==> src/rtl/t10_uart_rx.sv <==
// 8N1 UART receiver: two-flop input synchroniser, mid-bit sampling, stop-bit check and a
// held output byte with ready/ack handshake and sticky overrun.
module t10_uart_rx #(
    parameter int unsigned CLKS_PER_BAUD = 1041,
    parameter int unsigned CNT_W         = $clog2(CLKS_PER_BAUD + 1)
) (
    input  logic       clk,
    input  logic       nRst,
    input  logic       rx_serial,
    input  logic       rx_ack,
    output logic [7:0] rx_byte,
    output logic       rx_valid,
    output logic       rx_ready,
    output logic       overrun,
    output logic       framing_err,
    output logic       rx_busy
);

    typedef enum logic [1:0] {StIdle, StStart, StData, StStop} state_e;

    localparam logic [CNT_W-1:0] HalfCnt = CNT_W'(CLKS_PER_BAUD / 2 - 1);
    localparam logic [CNT_W-1:0] FullCnt = CNT_W'(CLKS_PER_BAUD - 1);

    state_e           state_q, state_d;
    logic [CNT_W-1:0] cnt_q, cnt_d;
    logic [2:0]       bit_idx_q, bit_idx_d;
    logic [7:0]       shift_q, shift_d;
    logic             s1_q, s2_q, s_prev_q;
    logic [7:0]       byte_q, byte_d;
    logic             valid_q, valid_d;
    logic             ready_q, ready_d;
    logic             overrun_q, overrun_d;
    logic             ferr_q, ferr_d;

    logic fall;
    logic stop_sample;

    // Only a genuine 1->0 transition starts a frame, so a held-low break never retriggers.
    assign fall        = s_prev_q & ~s2_q;
    assign stop_sample = (state_q == StStop) && (cnt_q == FullCnt);

    always_ff @(posedge clk or negedge nRst) begin
        if (!nRst) begin
            s1_q      <= 1'b1;
            s2_q      <= 1'b1;
            s_prev_q  <= 1'b1;
            state_q   <= StIdle;
            cnt_q     <= '0;
            bit_idx_q <= '0;
            shift_q   <= '0;
            byte_q    <= '0;
            valid_q   <= 1'b0;
            ready_q   <= 1'b0;
            overrun_q <= 1'b0;
            ferr_q    <= 1'b0;
        end else begin
            s1_q      <= rx_serial;
            s2_q      <= s1_q;
            s_prev_q  <= s2_q;
            state_q   <= state_d;
            cnt_q     <= cnt_d;
            bit_idx_q <= bit_idx_d;
            shift_q   <= shift_d;
            byte_q    <= byte_d;
            valid_q   <= valid_d;
            ready_q   <= ready_d;
            overrun_q <= overrun_d;
            ferr_q    <= ferr_d;
        end
    end

    always_comb begin
        state_d   = state_q;
        cnt_d     = cnt_q;
        bit_idx_d = bit_idx_q;
        shift_d   = shift_q;
        unique case (state_q)
            StIdle: begin
                cnt_d = '0;
                if (fall) begin
                    state_d = StStart;
                end
            end
            StStart: begin
                if (cnt_q == HalfCnt) begin
                    cnt_d     = '0;
                    bit_idx_d = '0;
                    state_d   = s2_q ? StIdle : StData;
                end else begin
                    cnt_d = cnt_q + CNT_W'(1);
                end
            end
            StData: begin
                if (cnt_q == FullCnt) begin
                    cnt_d              = '0;
                    shift_d[bit_idx_q] = s2_q;
                    if (bit_idx_q == 3'd7) begin
                        state_d = StStop;
                    end else begin
                        bit_idx_d = bit_idx_q + 3'd1;
                    end
                end else begin
                    cnt_d = cnt_q + CNT_W'(1);
                end
            end
            StStop: begin
                if (cnt_q == FullCnt) begin
                    cnt_d   = '0;
                    state_d = StIdle;
                end else begin
                    cnt_d = cnt_q + CNT_W'(1);
                end
            end
            default: begin
                state_d = StIdle;
            end
        endcase
    end

    always_comb begin
        byte_d    = byte_q;
        valid_d   = 1'b0;
        ferr_d    = 1'b0;
        ready_d   = ready_q;
        overrun_d = overrun_q;
        if (stop_sample && s2_q) begin
            byte_d    = shift_q;
            valid_d   = 1'b1;
            ready_d   = 1'b1;
            // An ack in the same cycle consumed the old byte, so no overrun.
            overrun_d = ~rx_ack & (overrun_q | ready_q);
        end else begin
            if (stop_sample) begin
                ferr_d = 1'b1;
            end
            if (rx_ack) begin
                ready_d   = 1'b0;
                overrun_d = 1'b0;
            end
        end
    end

    assign rx_byte     = byte_q;
    assign rx_valid    = valid_q;
    assign rx_ready    = ready_q;
    assign overrun     = overrun_q;
    assign framing_err = ferr_q;
    assign rx_busy     = (state_q != StIdle);

endmodule

==> config.mk <==
export PLATFORM = asap7
export DESIGN_NAME = t10_uart_rx
export DESIGN_NICKNAME = d
export VERILOG_FILES = /design/src/rtl/t10_uart_rx.sv
export SDC_FILE = /design/constraint.sdc
export NUM_CORES = 1
export LEC_CHECK = 0
export BUFFER_PORTS_ARGS = -buffer_cell BUFx2_ASAP7_75t_R
export CAP_MARGIN = 20
export CORE_MARGIN = 0.5
export CORE_UTILIZATION = 59
export CORNER = BC
export DETAILED_ROUTE_END_ITERATION = 8
export HOLD_SLACK_MARGIN = 5.0
export PLACE_DENSITY = 0.83
export RECOVER_POWER = 100
export REMOVE_ABC_BUFFERS = 1
export SLEW_MARGIN = 20
export SYNTH_ARGS = -nofsm -noshare
export SYNTH_HDL_FRONTEND = slang
export SYNTH_SLANG_ARGS = --single-unit
==> constraint.sdc <==
# times in ps, capacitances in fF
create_clock -name clk -period 275 [get_ports clk]
set_clock_uncertainty 10 [all_clocks]
set_input_delay 41.25 -clock clk [delete_from_list [all_inputs] [get_ports clk]]
set_output_delay 41.25 -clock clk [all_outputs]
set_load 3 [all_outputs]
# Yosys cells after proc, flatten, opt, wreduce, memory -nomap -nowiden
# Cells that the tools add are included.
[totals]
register_bits = 39
inputBits = 4
output_inout_bits = 13
word_cells = 67
[op_classes]
addsub = 2
order_cmp = 2
n_eq_ne = 12
n_mux = 23
n_bitwise = 5
n_reduce_logical = 11
[op_table]
columns = ["operator", "count"]
rows = [
  ["11-bit case mux with 3 select lines", 1],
  ["11-bit two-way mux", 2],
  ["2-bit two-way mux", 6],
  ["11-bit by 1-bit adder with 11-bit output (second input constant)", 1],
  ["11-bit by 10-bit == test with 1-bit output (second input constant)", 1],
  ["11-bit == test (second input constant)", 1],
  ["2-bit inequality test (second input constant)", 5],
  ["3-bit two-way mux", 3],
  ["8-bit bitwise mux", 1],
  ["2-bit case mux with 4 select lines", 1],
  ["1-bit two-way mux", 7],
  ["3-bit case mux with 2 select lines", 1],
  ["2-bit nonzero test", 3],
  ["5-bit AND reduction", 1],
  ["2-bit == test (second input constant)", 2],
  ["3-bit by 4-bit less-than comparator with 1-bit output (second input constant)", 1],
  ["4-bit AND reduction", 1],
  ["3-bit by 1-bit adder with 3-bit output (second input constant)", 1],
  ["1-bit demux with 3-bit select", 1],
  ["3-bit == test (second input constant)", 1],
  ["3-bit by 1-bit greater-or-equal comparator with 1-bit output (second input constant)", 1],
  ["1-bit logical AND", 3],
  ["1-bit AND", 2],
  ["2-bit by 1-bit == test with 1-bit output (second input constant)", 1],
  ["other kinds (6)", 7],
]

# Longest topological paths before layout
# Gate-level depths: netlist of run 1.
[depth]
ltp_word = 5
mapped_depth = 7
ltp_nobuf = 5

# Worst setup path after synthesis of run 1
# No wires, ideal clock.
[synth_timing]
path_kind = "register to register"
start = "register cnt_q[0]"
end = "register cnt_q[10]"
setup_ps = 14.6
arrival_ps = 197.3
required_time_ps = 250.4
slack_ps = 53.1
path_stages_with_launch = 6
synth_period_minus_slack_ps = 221.9
cell_sequence = "DFFASRHQNx1 > OR5x1 > OR4x1 > OR3x1 > XOR2x2 > AND2x2"
[synth_via]
elab_chain_len = 3
elab_cells_between_ends = 6
cone_classes = "1 x add/sub; 2 x eq/ne; 3 x mux"
[synth_lines]
columns = ["item", "line_no", "text"]
rows = [
  ["start: declaration", "25", "logic [CNT_W-1:0] cnt_q, cnt_d;"],
  ["start signal: assignment", "61", "cnt_q <= cnt_d;"],
  ["11-bit by 1-bit adder with 11-bit output, or another cell as far along", "90, 103, 111", ""],
  ["11-bit two-way mux (on tied branches)", "85, 94, 107", ""],
  ["11-bit case mux with 3 select lines (*)", "77", "unique case (state_q)"],
  ["net cnt_d[10]", "25", ""],
]
# Mark *: on every way through the listed nets, which the timed path passes. The rest lies on a longest branch.
# A chain may end at the register's enable or synchronous reset.

# Worst setup path after layout of run 1
[layout_timing]
start = "register cnt_q[9]"
end = "register state_q[1]"
[layout_via]
elab_chain_len = 3
elab_cells_between_ends = 6
cone_classes = "5 x eq/ne; 1 x reduce/logical"
[layout_lines]
columns = ["item", "line_no", "text"]
rows = [
  ["11-bit == test / 11-bit by 10-bit == test with 1-bit output (equally long branches)", "94, 107, 85", ""],
  ["2-bit inequality test (no source line) / 2-bit by 1-bit inequality test with 1-bit output (equally long branches)", "--", ""],
  ["5-bit AND reduction (no source line) (*)", "--", ""],
  ["end signal: assignment", "47", "state_q <= StIdle;"],
  ["end signal: assignment", "60", "state_q <= state_d;"],
  ["end: declaration", "24", "state_e state_q, state_d;"],
]
# Every way passes the cells marked *; elsewhere a longest branch is shown, timed or not.

==> impl_metrics.yaml, run 1 <==
status:
  run_status: "finished, final reports clean"
routing:
  drt_wl_total_um: 397
  num_vias: 1753
  post_drt_via_cell_ratio: 5.963
  remaining_drc_errors: 0
  drt_pass1_iterations: 2
  final_antenna_net_count: 0
  iteration_0_drc_count_of_the_detailed_router: 50
  post_drt_wl_per_cell_um: 1.350
power:
  ir_worst_vdd_mv: 4.965
  power.switching_fraction_pct: 37.83
  switchingPower_w: 0.0001730
  relative_contribution_of_sequential_cells_to_total_power_pct: 40.3
  power_frac_clock_pct: 29.8
  power.share.combinational_pct: 29.9
  total_leakage_power_nw: 14.62
  pwr_density_cell_mw_per_mm2: 13840
  intPower_w: 0.0002842
logic_synthesis:
  cell_area_after_synthesis_sq_um: 28.81
  synth_most_common_cell: "DFFASRHQNx1_ASAP7_75t_R"
  synth-main-ff-cell: "DFFASRHQNx1_ASAP7_75t_R"
  async_flop_share_pct: 100.0
  synth.distinct_cells: 32
  synthesized_area_fraction_occupied_by_xor_and_xnor_cells_pct: 1.670
  post_synth_most_frequent_cells: "39 x DFFASRHQNx1_ASAP7_75t_R, 22 x INVx1_ASAP7_75t_R, 19 x AND2x2_ASAP7_75t_R"
  synth_top_area_share_pct: 51.32
  simple_gate_share_of_the_synthesized_area_pct: 26.57
  ys.warnings.count: 1
  synth.area.top_cells: "DFFASRHQNx1_ASAP7_75t_R 51%, AND2x2_ASAP7_75t_R 5.8%, AOI21x1_ASAP7_75t_R 4.5%"
  sequential_fraction_of_the_synthesis_area_pct: 51.32
  netlist.top_cell.by_area: "DFFASRHQNx1_ASAP7_75t_R"
  synthAdderAreaFrac_pct: 0
  combinational_family_with_the_most_area_after_synthesis: "simple AND/OR/NAND/NOR gates"
  synth_seq_cells: 39
  avgSynthCellArea_sq_um: 0.1541
  synth_compound_gate_area_share_pct: 12.96
  syn-instance-count: 187
layout:
  utilization_pct: 70.78
  final_layout_size_suffix_gt1_share_pct: 26.23
  finalNonFillerCells: 294
  layout-area-overhead-vs-synth_pct: 14.63
  fin_nets: 247
  antennaDiodeCount: 0
critical_path:
  crit_required_ps: 290
  ordered_list_of_cells_on_the_worst_path: "INVx1 -> OR5x1 -> BUFx2 -> OA21x2 -> AO21x1 -> OAI22x1"
  critPathMaxStageDelay_ps: 61
  worstPathArrival_ps: 252
  path_max_fanout: 13
  worst-setup-path-type: "flip-flop to flip-flop"
  worstSetupEndpointType: "flip-flop"
  cpLargestDelayFamily: "compound AO/OA/AOI/OAI gates"
  critPathSlowestCell: "DFFASRHQNx1_ASAP7_75t_R"
  critical_path.n_buffers_inverters: 2
  start_kind: "flip-flop"
sta:
  final-hold-violation-count: 0
  timing.final.setup_violations: 0
  worst_setup_slack_after_layout_ps: 37.79
  layout_worst_path_cycle_share_pct: 86.26
  maxClockFrequency_mhz: 4216
  timing.final.max_slew_violations: 0
  fin_crit_ps: 237.2
  max-slew-margin-rel_pct: 60.59
  rsz_0062_raised_after_global_routing: "no"
  worst_slew_pin_slew_ps: 126.1
  timing.setup.tns_ps: 0
clock_network:
  cts-htree-levels: 2
  clk_root_buffer_cell: "BUFx2_ASAP7_75t_R"
  cts_tree: "done"
  clkSinkCount: 39
  post_cts_resized: 0
  cts_made_buffers: 5
  cts-root-to-sink-buffers: 2
  clk_transition_reported_paths_ps: 25
  insertion_delay_ps: 39
  postCtsSetupRepairBufs: 0
global_routing:
  grt_first_pass_wirelength_um: 690
  grt_remaining_overflow: 0
  grt_max_degree: 40
  grt_pass1_vias: 1523
  total_routing_usage_reported_by_global_routing_pct: 8.453
place:
  dp_worst_setup_slack_ps: 45.26
  numPortBuffers: 16
  routabilityCongestion: 0.5029
  placed_cell_count: 283
  detailedPlacementHpwl_um: 291.8
floorplanning:
  dieArea_sq_um: 63.79
  start_util_pct: 61.75
  core_area_sq_um: 46.66
  floorplan.die.height_um: 7.987
  core.rowCount: 25
  floorplan.io_pins: 17
  floorplan.die.width_um: 7.987
worst_hold_path:
  timing.hold.worst.class: "primary input to async pin"
flow_run:
  maxCapViolations: 0
-- worst reg2reg max path: cells and delay by family, from the launching register on --
kind / cells / stage delay [ps]
compound gates: 3 / 82
flops: 1 / 61
simple gates: 1 / 36
buf+inv: 2 / 36
-- through the flow --
| stage | hold slack [ps] | total power, W | area (sq um) |
|---|---|---|---|
| floorplan | 5.458 | 0.0003046 | 29.38 |
| global placement | 21.08 | 0.0003233 | 32.09 |
| detailed placement | 21.47 | 0.0003241 | 32.09 |
| CTS | 9.924 | 0.0004600 | 33.15 |
| global route | 8.744 | 0.0004728 | 33.02 |
| finish | 10.31 | 0.0004572 | 33.02 |
-- layer usage --
metal | GRT usage [%] | routed length, um
M2 | 21.28 | 157
M3 | 15.02 | 196
M4 | 2.481 | 34
M5 | 3.138 | 8
M6 | 0 | 0
M7 | 0 | 0
-- state kept, by name, indices dropped and copies added (netlist names) --
name         count
bit_idx_q        3
state_q          2
rx_byte          8
s_prev_q         1
rx_ready         1
s1_q             1
s2_q             1
rx_valid         1
framing_err      1
cnt_q           11
overrun          1
shift_q          8
-- power groups by stage --
stage          Clock (W)  Sequential, W  Combinational (W)
3_3_place_gp           0       0.000189           0.000134
3_5_place_dp           0       0.000189           0.000136
4_1_cts         0.000139       0.000184           0.000137
5_1_grt         0.000143       0.000186           0.000143
6_report        0.000136       0.000184           0.000137
2_1_floorplan          0       0.000185           0.000120
-- layout make-up --
class	count	area [sq um]
Tap cell	50	1.458
Tie cell	39	1.706
Timing Repair Buffer	20	1.458
Multi-Input combinational cell	115	11.77
Sequential cell	39	14.78
Clock inverter	1	0.07290
Clock buffer	7	0.7727
Inverter	23	1.006
Fill cell	255	13.63
-- final timing paths --
kind / from / endpoint / slack, ps / cells after the start
setup / recovery: cnt_q[9] / state_q[1] / 38 / 6
hold / removal: nRst / shift_q[4] / 10 / 1
setup reg to reg: cnt_q[9] / state_q[1] / 38 / 6
hold reg to reg: s1_q / s2_q / 22 / 1
max in group asynchronous: nRst / s_prev_q / 198 / 1
min in group clk: rx_ack / rx_ready / 11 / 3
-- placed cells by master (no fill, tap or decap), types with 2 or more instances in the layout --
master / synthesis / final
OR2x2_ASAP7_75t_R: 4 / 4
AND5x1_ASAP7_75t_R: 2 / 2
XOR2x2_ASAP7_75t_R: 3 / 3
OR5x1_ASAP7_75t_R: 4 / 4
AOI21x1_ASAP7_75t_R: 11 / 11
OAI21x1_ASAP7_75t_R: 8 / 8
OA21x2_ASAP7_75t_R: 6 / 6
INVx1_ASAP7_75t_R: 22 / 23
NOR2x1_ASAP7_75t_R: 4 / 5
AND2x2_ASAP7_75t_R: 19 / 19
NAND2x1_ASAP7_75t_R: 12 / 12
OR3x1_ASAP7_75t_R: 11 / 12
TIEHIx1_ASAP7_75t_R: 1 / 39
AND3x1_ASAP7_75t_R: 8 / 8
AND4x1_ASAP7_75t_R: 2 / 2
DFFASRHQNx1_ASAP7_75t_R: 39 / 39
NOR3x1_ASAP7_75t_R: 3 / 3
AO21x1_ASAP7_75t_R: 4 / 4
BUFx2_ASAP7_75t_R: 3 / 25
OR4x1_ASAP7_75t_R: 3 / 5
-- timing repair --
| action | in CTS | in global routing |
|---|---|---|
| endpoints found under the setup margin | 0 | 0 |
| hold endpoints to repair | 3 | 0 |
| hold buffers | 3 | 0 |
-- cell families after synthesis --
group | Yosys count
flops | 39
xor+xnor | 3
buf+inv | 32
other cells | 1
compound gates | 33
simple gates | 79
Note: power is estimated with default switching activity, not from simulation.
==> inputs of run 2 (changes only) <==
--- a/config.mk
+++ b/config.mk
@@ -7,12 +7,14 @@
 export LEC_CHECK = 0
 export BUFFER_PORTS_ARGS = -buffer_cell BUFx2_ASAP7_75t_R
 export CAP_MARGIN = 20
+export CELL_PAD_IN_SITES_DETAIL_PLACEMENT = 0
+export CELL_PAD_IN_SITES_GLOBAL_PLACEMENT = 2
 export CORE_MARGIN = 0.5
-export CORE_UTILIZATION = 59
+export CORE_UTILIZATION = 42
 export CORNER = BC
 export DETAILED_ROUTE_END_ITERATION = 8
 export HOLD_SLACK_MARGIN = 5.0
-export PLACE_DENSITY = 0.83
+export PLACE_DENSITY_LB_ADDON = 0.15
 export RECOVER_POWER = 100
 export REMOVE_ABC_BUFFERS = 1
 export SLEW_MARGIN = 20
==> constraint.sdc (replaced) <==
# times in ps, capacitances in fF
create_clock -name clk -period 220 [get_ports clk]
set_clock_uncertainty 10 [all_clocks]
set_input_delay 33 -clock clk [delete_from_list [all_inputs] [get_ports clk]]
set_output_delay 33 -clock clk [all_outputs]
set_load 3 [all_outputs]
==> impl_metrics.yaml, run 2 (synthesis gave the netlist of run 1 again) <==
floorplanning:
  floorplan.io_pins: 17
  core.rowCount: 30
  floorplan.die.height_um: 9.282
  core_area_sq_um: 66.48
  start_util_pct: 43.33
  dieArea_sq_um: 86.16
  floorplan.die.width_um: 9.282
sta:
  timing.final.setup_violations: 0
  final-hold-violation-count: 0
  timing.final.max_slew_violations: 0
  worst_setup_slack_after_layout_ps: 4.527
  maxClockFrequency_mhz: 4641
  worst_slew_pin_slew_ps: 99.83
  max-slew-margin-rel_pct: 68.80
  timing.setup.tns_ps: 0
  holdWs_ps: 6.032
  fin_crit_ps: 215.5
  rsz_0062_raised_after_global_routing: "yes"
  layout_worst_path_cycle_share_pct: 97.94
critical_path:
  worstSetupEndpointType: "flip-flop"
  start_kind: "flip-flop"
  path_max_fanout: 2
  worst-setup-path-type: "flip-flop to flip-flop"
  ordered_list_of_cells_on_the_worst_path: "BUFx3 -> OR5x1 -> OR4x1 -> OR3x1 -> XOR2x2 -> AND2x2"
  crit_required_ps: 239
  worstPathArrival_ps: 234
  worst-r2r-setup-slack_ps: 5
  critPathSlowestCell: "DFFASRHQNx1_ASAP7_75t_R"
  critPathMaxStageDelay_ps: 48
status:
  run_status: "finished, final reports clean"
global_routing:
  global_route.usage.m2_pct: 15.20
  grt_remaining_overflow: 0
  grt_first_pass_wirelength_um: 771
  top_usage_layer: "M2"
  groute.layer.m4.usage_pct: 1.941
  total_routing_usage_reported_by_global_routing_pct: 7.109
  grt_pass1_vias: 1717
  grtUsagem3_pct: 15.09
  grt_max_degree: 31
layout:
  fill_cells: 395
  antennaDiodeCount: 0
  fin_nets: 270
  multiInputGateArea_sq_um: 11.87
  largest-register: "cnt_q"
  mostFrequentLayoutCells: "39 x DFFASRHQNx1_ASAP7_75t_R, 39 x TIEHIx1_ASAP7_75t_R, 30 x BUFx2_ASAP7_75t_R"
  final_layout_size_suffix_gt1_share_pct: 34.08
  layout-area-overhead-vs-synth_pct: 22.67
  utilization_pct: 53.16
  largest_register_ff_count: 11
  register_area_sq_um: 14.78
power:
  ir_worst_vdd_mv: 3.587
  pwr_density_cell_mw_per_mm2: 16930
  power_w: 0.0005984
  total_leakage_power_nw: 17.50
clock_network:
  insertion_delay_ps: 41
  cts_tree: "done"
  clk_transition_reported_paths_ps: 27
  clkSinkCount: 39
  cts-root-to-sink-buffers: 2
  cts_made_buffers: 5
  cts-htree-levels: 2
  clk_root_buffer_cell: "BUFx2_ASAP7_75t_R"
place:
  routabilityCongestion: 0.5028
  dp_worst_setup_slack_ps: 0.4035
  numPortBuffers: 16
  detailedPlacementHpwl_um: 329.5
routing:
  remaining_drc_errors: 0
  post_drt_via_cell_ratio: 5.725
  drt_pass1_iterations: 2
  iteration_0_drc_count_of_the_detailed_router: 80
  final_antenna_net_count: 0
  post_drt_wl_per_cell_um: 1.398
  drt_wl_total_um: 457
  num_vias: 1872
flow_run:
  maxCapViolations: 0
worst_hold_path:
  timing.hold.worst.class: "primary input to async pin"
[run 2: changes by cell type in the layout (fill, tap and decap cells not counted), sizes merged]
cell	delta
BUF	+22
INV	+1
[run 2: final timing paths]
kind                            startpoint  depth (start not counted)    endpoint
worst max register to register    cnt_q[1]                          6   cnt_q[10]
worst max-delay path              cnt_q[1]                          6   cnt_q[10]
worst min register to register        s1_q                          1        s2_q
min in group clk                    rx_ack                          4    rx_ready
worst min-delay path                  nRst                          2    cnt_q[6]
max in group asynchronous             nRst                          3  shift_q[4]
[run 2: layout make-up]
cell class | count | share of cell area, %
clock buffers | 6 | 1.691
clock inverters | 2 | 0.4950
inverters | 23 | 2.847
multi-input cells | 115 | 33.58
flip-flops and latches | 39 | 41.83
well taps | 60 | 4.950
tie cells | 39 | 4.827
repair buffers | 43 | 9.777
[run 2: through the flow]
step	instances	area [sq um]
2_1_floorplan	216	29.38
3_3_place_gp	311	34.02
3_5_place_dp	311	34.02
4_1_cts	327	35.41
5_1_grt	327	35.34
6_report	327	35.34
[run 2: timing repair]
item / CTS / global route
setup buffers: 2 / 0
pin swaps: 0 / 5
resized for setup: 1 / 1
endpoints found under the hold margin: 29 / 0
hold buffers: 6 / 0
endpoints found under the setup margin: 2 / 13
[run 2: routing by layer]
layer  vias to the layer above  wire length, um
M7                           -                0
M6                           0                0
M5                           0               11
M4                          16               26
M3                          59              244
M2                        1056              173
M1                         741                -
[run 2: worst max-delay path, delay by kind of cell (launching register included)]
family | cells | cell delay (ps)
flops | 1 | 48
xor+xnor | 1 | 25
buf+inv | 1 | 17
simple gates | 4 | 103
[run 2: power by group]
| part | internal, W | switching, W |
|---|---|---|
| combinational | 0.000103 | 0.000117 |
| clock | 0.0000682 | 0.0000961 |
| sequential | 0.000193 | 0.0000205 |
| total | 0.000364 | 0.000234 |
==> inputs of run 3 (changes only) <==
--- a/config.mk
+++ b/config.mk
@@ -14,7 +14,8 @@
 export CORNER = BC
 export DETAILED_ROUTE_END_ITERATION = 8
 export HOLD_SLACK_MARGIN = 5.0
-export PLACE_DENSITY_LB_ADDON = 0.15
+export MAX_ROUTING_LAYER = M5
+export PLACE_DENSITY_LB_ADDON = 0.2
 export RECOVER_POWER = 100
 export REMOVE_ABC_BUFFERS = 1
 export SLEW_MARGIN = 20
==> impl_metrics.yaml, run 3 (synthesis gave the netlist of run 1 again) <==
status:
  run_status: "finished, final reports clean"
sta:
  worst_slew_pin_slew_ps: 110.0
  max-slew-margin-rel_pct: 65.63
  fin_crit_ps: 216.9
  holdWs_ps: 5.390
  timing.final.setup_violations: 0
  rsz_0062_raised_after_global_routing: "no"
  timing.final.max_slew_violations: 0
  layout_worst_path_cycle_share_pct: 98.60
  final-hold-violation-count: 0
  maxClockFrequency_mhz: 4610
global_routing:
  grt_remaining_overflow: 0
  grt_first_pass_wirelength_um: 715
  grt_max_degree: 33
  grt_pass1_vias: 1584
  total_routing_usage_reported_by_global_routing_pct: 8.419
layout:
  layout-area-overhead-vs-synth_pct: 21.61
  mostFrequentLayoutCells: "39 x DFFASRHQNx1_ASAP7_75t_R, 39 x TIEHIx1_ASAP7_75t_R, 30 x BUFx2_ASAP7_75t_R"
  antennaDiodeCount: 0
  fin_nets: 268
  final_cell_area_sq_um: 35.04
  final_layout_size_suffix_gt1_share_pct: 33.21
  fill_cells: 371
  largest-register: "cnt_q"
  utilization_pct: 52.70
  multiInputGateArea_sq_um: 11.85
  register_area_sq_um: 14.78
  largest_register_ff_count: 11
clock_network:
  clk_transition_reported_paths_ps: 28
  cts-root-to-sink-buffers: 2
  insertion_delay_ps: 40
  postCtsSetupRepairBufs: 0
  clkSinkCount: 39
  clk_root_buffer_cell: "BUFx2_ASAP7_75t_R"
  cts_tree: "done"
  cts-htree-levels: 2
  cts_made_buffers: 5
power:
  power_w: 0.0005625
  switchingPower_w: 0.0002308
  intPower_w: 0.0003317
  power.share.combinational_pct: 37.9
  ir_worst_vdd_mv: 4.205
  pwr_density_cell_mw_per_mm2: 16060
  total_leakage_power_nw: 17.17
  relative_contribution_of_sequential_cells_to_total_power_pct: 38.4
  power_frac_clock_pct: 23.7
  power.switching_fraction_pct: 41.02
routing:
  final_antenna_net_count: 0
  drt_pass1_iterations: 3
  num_vias: 1812
  post_drt_wl_per_cell_um: 1.308
  remaining_drc_errors: 0
  post_drt_via_cell_ratio: 5.575
  drt_wl_total_um: 425
  iteration_0_drc_count_of_the_detailed_router: 33
critical_path:
  critPathSlowestCell: "DFFASRHQNx1_ASAP7_75t_R"
  ordered_list_of_cells_on_the_worst_path: "NAND2x1 -> OR5x1 -> BUFx6f -> OR4x1 -> OR3x1 -> AOI21x1"
  critPathMaxStageDelay_ps: 51
  worst-r2r-cell-count: 6
  worstPathArrival_ps: 234
  start_kind: "flip-flop"
  worstSetupPathDepth: 6
  cpLargestDelayFamily: "simple AND/OR/NAND/NOR gates"
  crit_required_ps: 237
  path_max_fanout: 10
  worst_setup_path_endpoint: "shift_q[2]"
  worstSetupEndpointType: "flip-flop"
  worst-setup-path-type: "flip-flop to flip-flop"
  crit_path_start: "cnt_q[1]"
  reg2reg_to: "shift_q[2]"
  worst-r2r-setup-slack_ps: 3
  r2r_start: "cnt_q[1]"
  critical_path.n_buffers_inverters: 1
place:
  placed_cell_area_sq_um: 34.07
  numPortBuffers: 16
  detailedPlacementHpwl_um: 318.8
  routabilityCongestion: 0.5055
floorplanning:
  floorplan.die.height_um: 9.282
  start_util_pct: 43.33
  core.rowCount: 30
  dieArea_sq_um: 86.16
  floorplan.io_pins: 17
  floorplan.die.width_um: 9.282
  core_area_sq_um: 66.48
worst_hold_path:
  timing.hold.worst.class: "primary input to async pin"
flow_run:
  maxCapViolations: 0
-- run 3: through the flow --
step                      TNS [ps]  setup slack [ps]  std cells
after floorplan             -76.56            -10.17        216
final                            0             3.074        325
after CTS                        0             3.750        325
after detailed placement         0             5.906        311
after global placement           0             8.879        311
after global routing             0            0.9726        325
-- run 3: worst min path at each step --
stage	startpoint	to	slack (ps)	cells after the start
2_1_floorplan	nRst	s1_q	-3	0
3_3_place_gp	s1_q	s2_q	21	1
3_5_place_dp	s1_q	s2_q	21	1
4_1_cts	nRst	bit_idx_q[2]	9	2
5_1_grt	nRst	bit_idx_q[2]	7	2
6_report	nRst	bit_idx_q[2]	5	2
-- run 3: layout make-up --
type	count	area share, %
multi-input combinational	115	33.83
tie	39	4.869
inverter	23	2.871
tap	60	4.994
clock buffer	5	1.040
clock inverter	3	0.6658
sequential	39	42.20
timing repair buffer	41	9.530
-- run 3: timing repair --
action	in CTS	in global routing
resized for setup	0	1
endpoints found under the hold margin	31	0
hold buffers	6	0
setup endpoints to repair	0	1
-- run 3: routing by layer --
| metal | up-vias | wire (um) | track usage (%) |
|---|---|---|---|
| M7 | - | 0 | - |
| M6 | 0 | 0 | - |
| M5 | 0 | 10 | 2.120 |
| M4 | 11 | 19 | 2.225 |
| M3 | 45 | 202 | 11.44 |
| M2 | 1019 | 192 | 16.36 |
| M1 | 737 | - | - |
-- run 3: worst reg2reg max path, stage delays in order (launching register included) --
cell and delay (ps):
DFFASRHQNx1_ASAP7_75t_R 51, NAND2x1_ASAP7_75t_R 8, OR5x1_ASAP7_75t_R 38, BUFx6f_ASAP7_75t_R 19
OR4x1_ASAP7_75t_R 42, OR3x1_ASAP7_75t_R 27, AOI21x1_ASAP7_75t_R 9
-- run 3: power groups by stage --
| stage | sequential [W] | clock, W | combinational, W |
|---|---|---|---|
| after floorplan | 0.000231 | 0 | 0.000149 |
| after global placement | 0.000222 | 0 | 0.000214 |
| after detailed placement | 0.000222 | 0 | 0.000212 |
| after CTS | 0.000216 | 0.000135 | 0.000215 |
| after global routing | 0.000217 | 0.000143 | 0.000222 |
| final | 0.000216 | 0.000133 | 0.000213 |
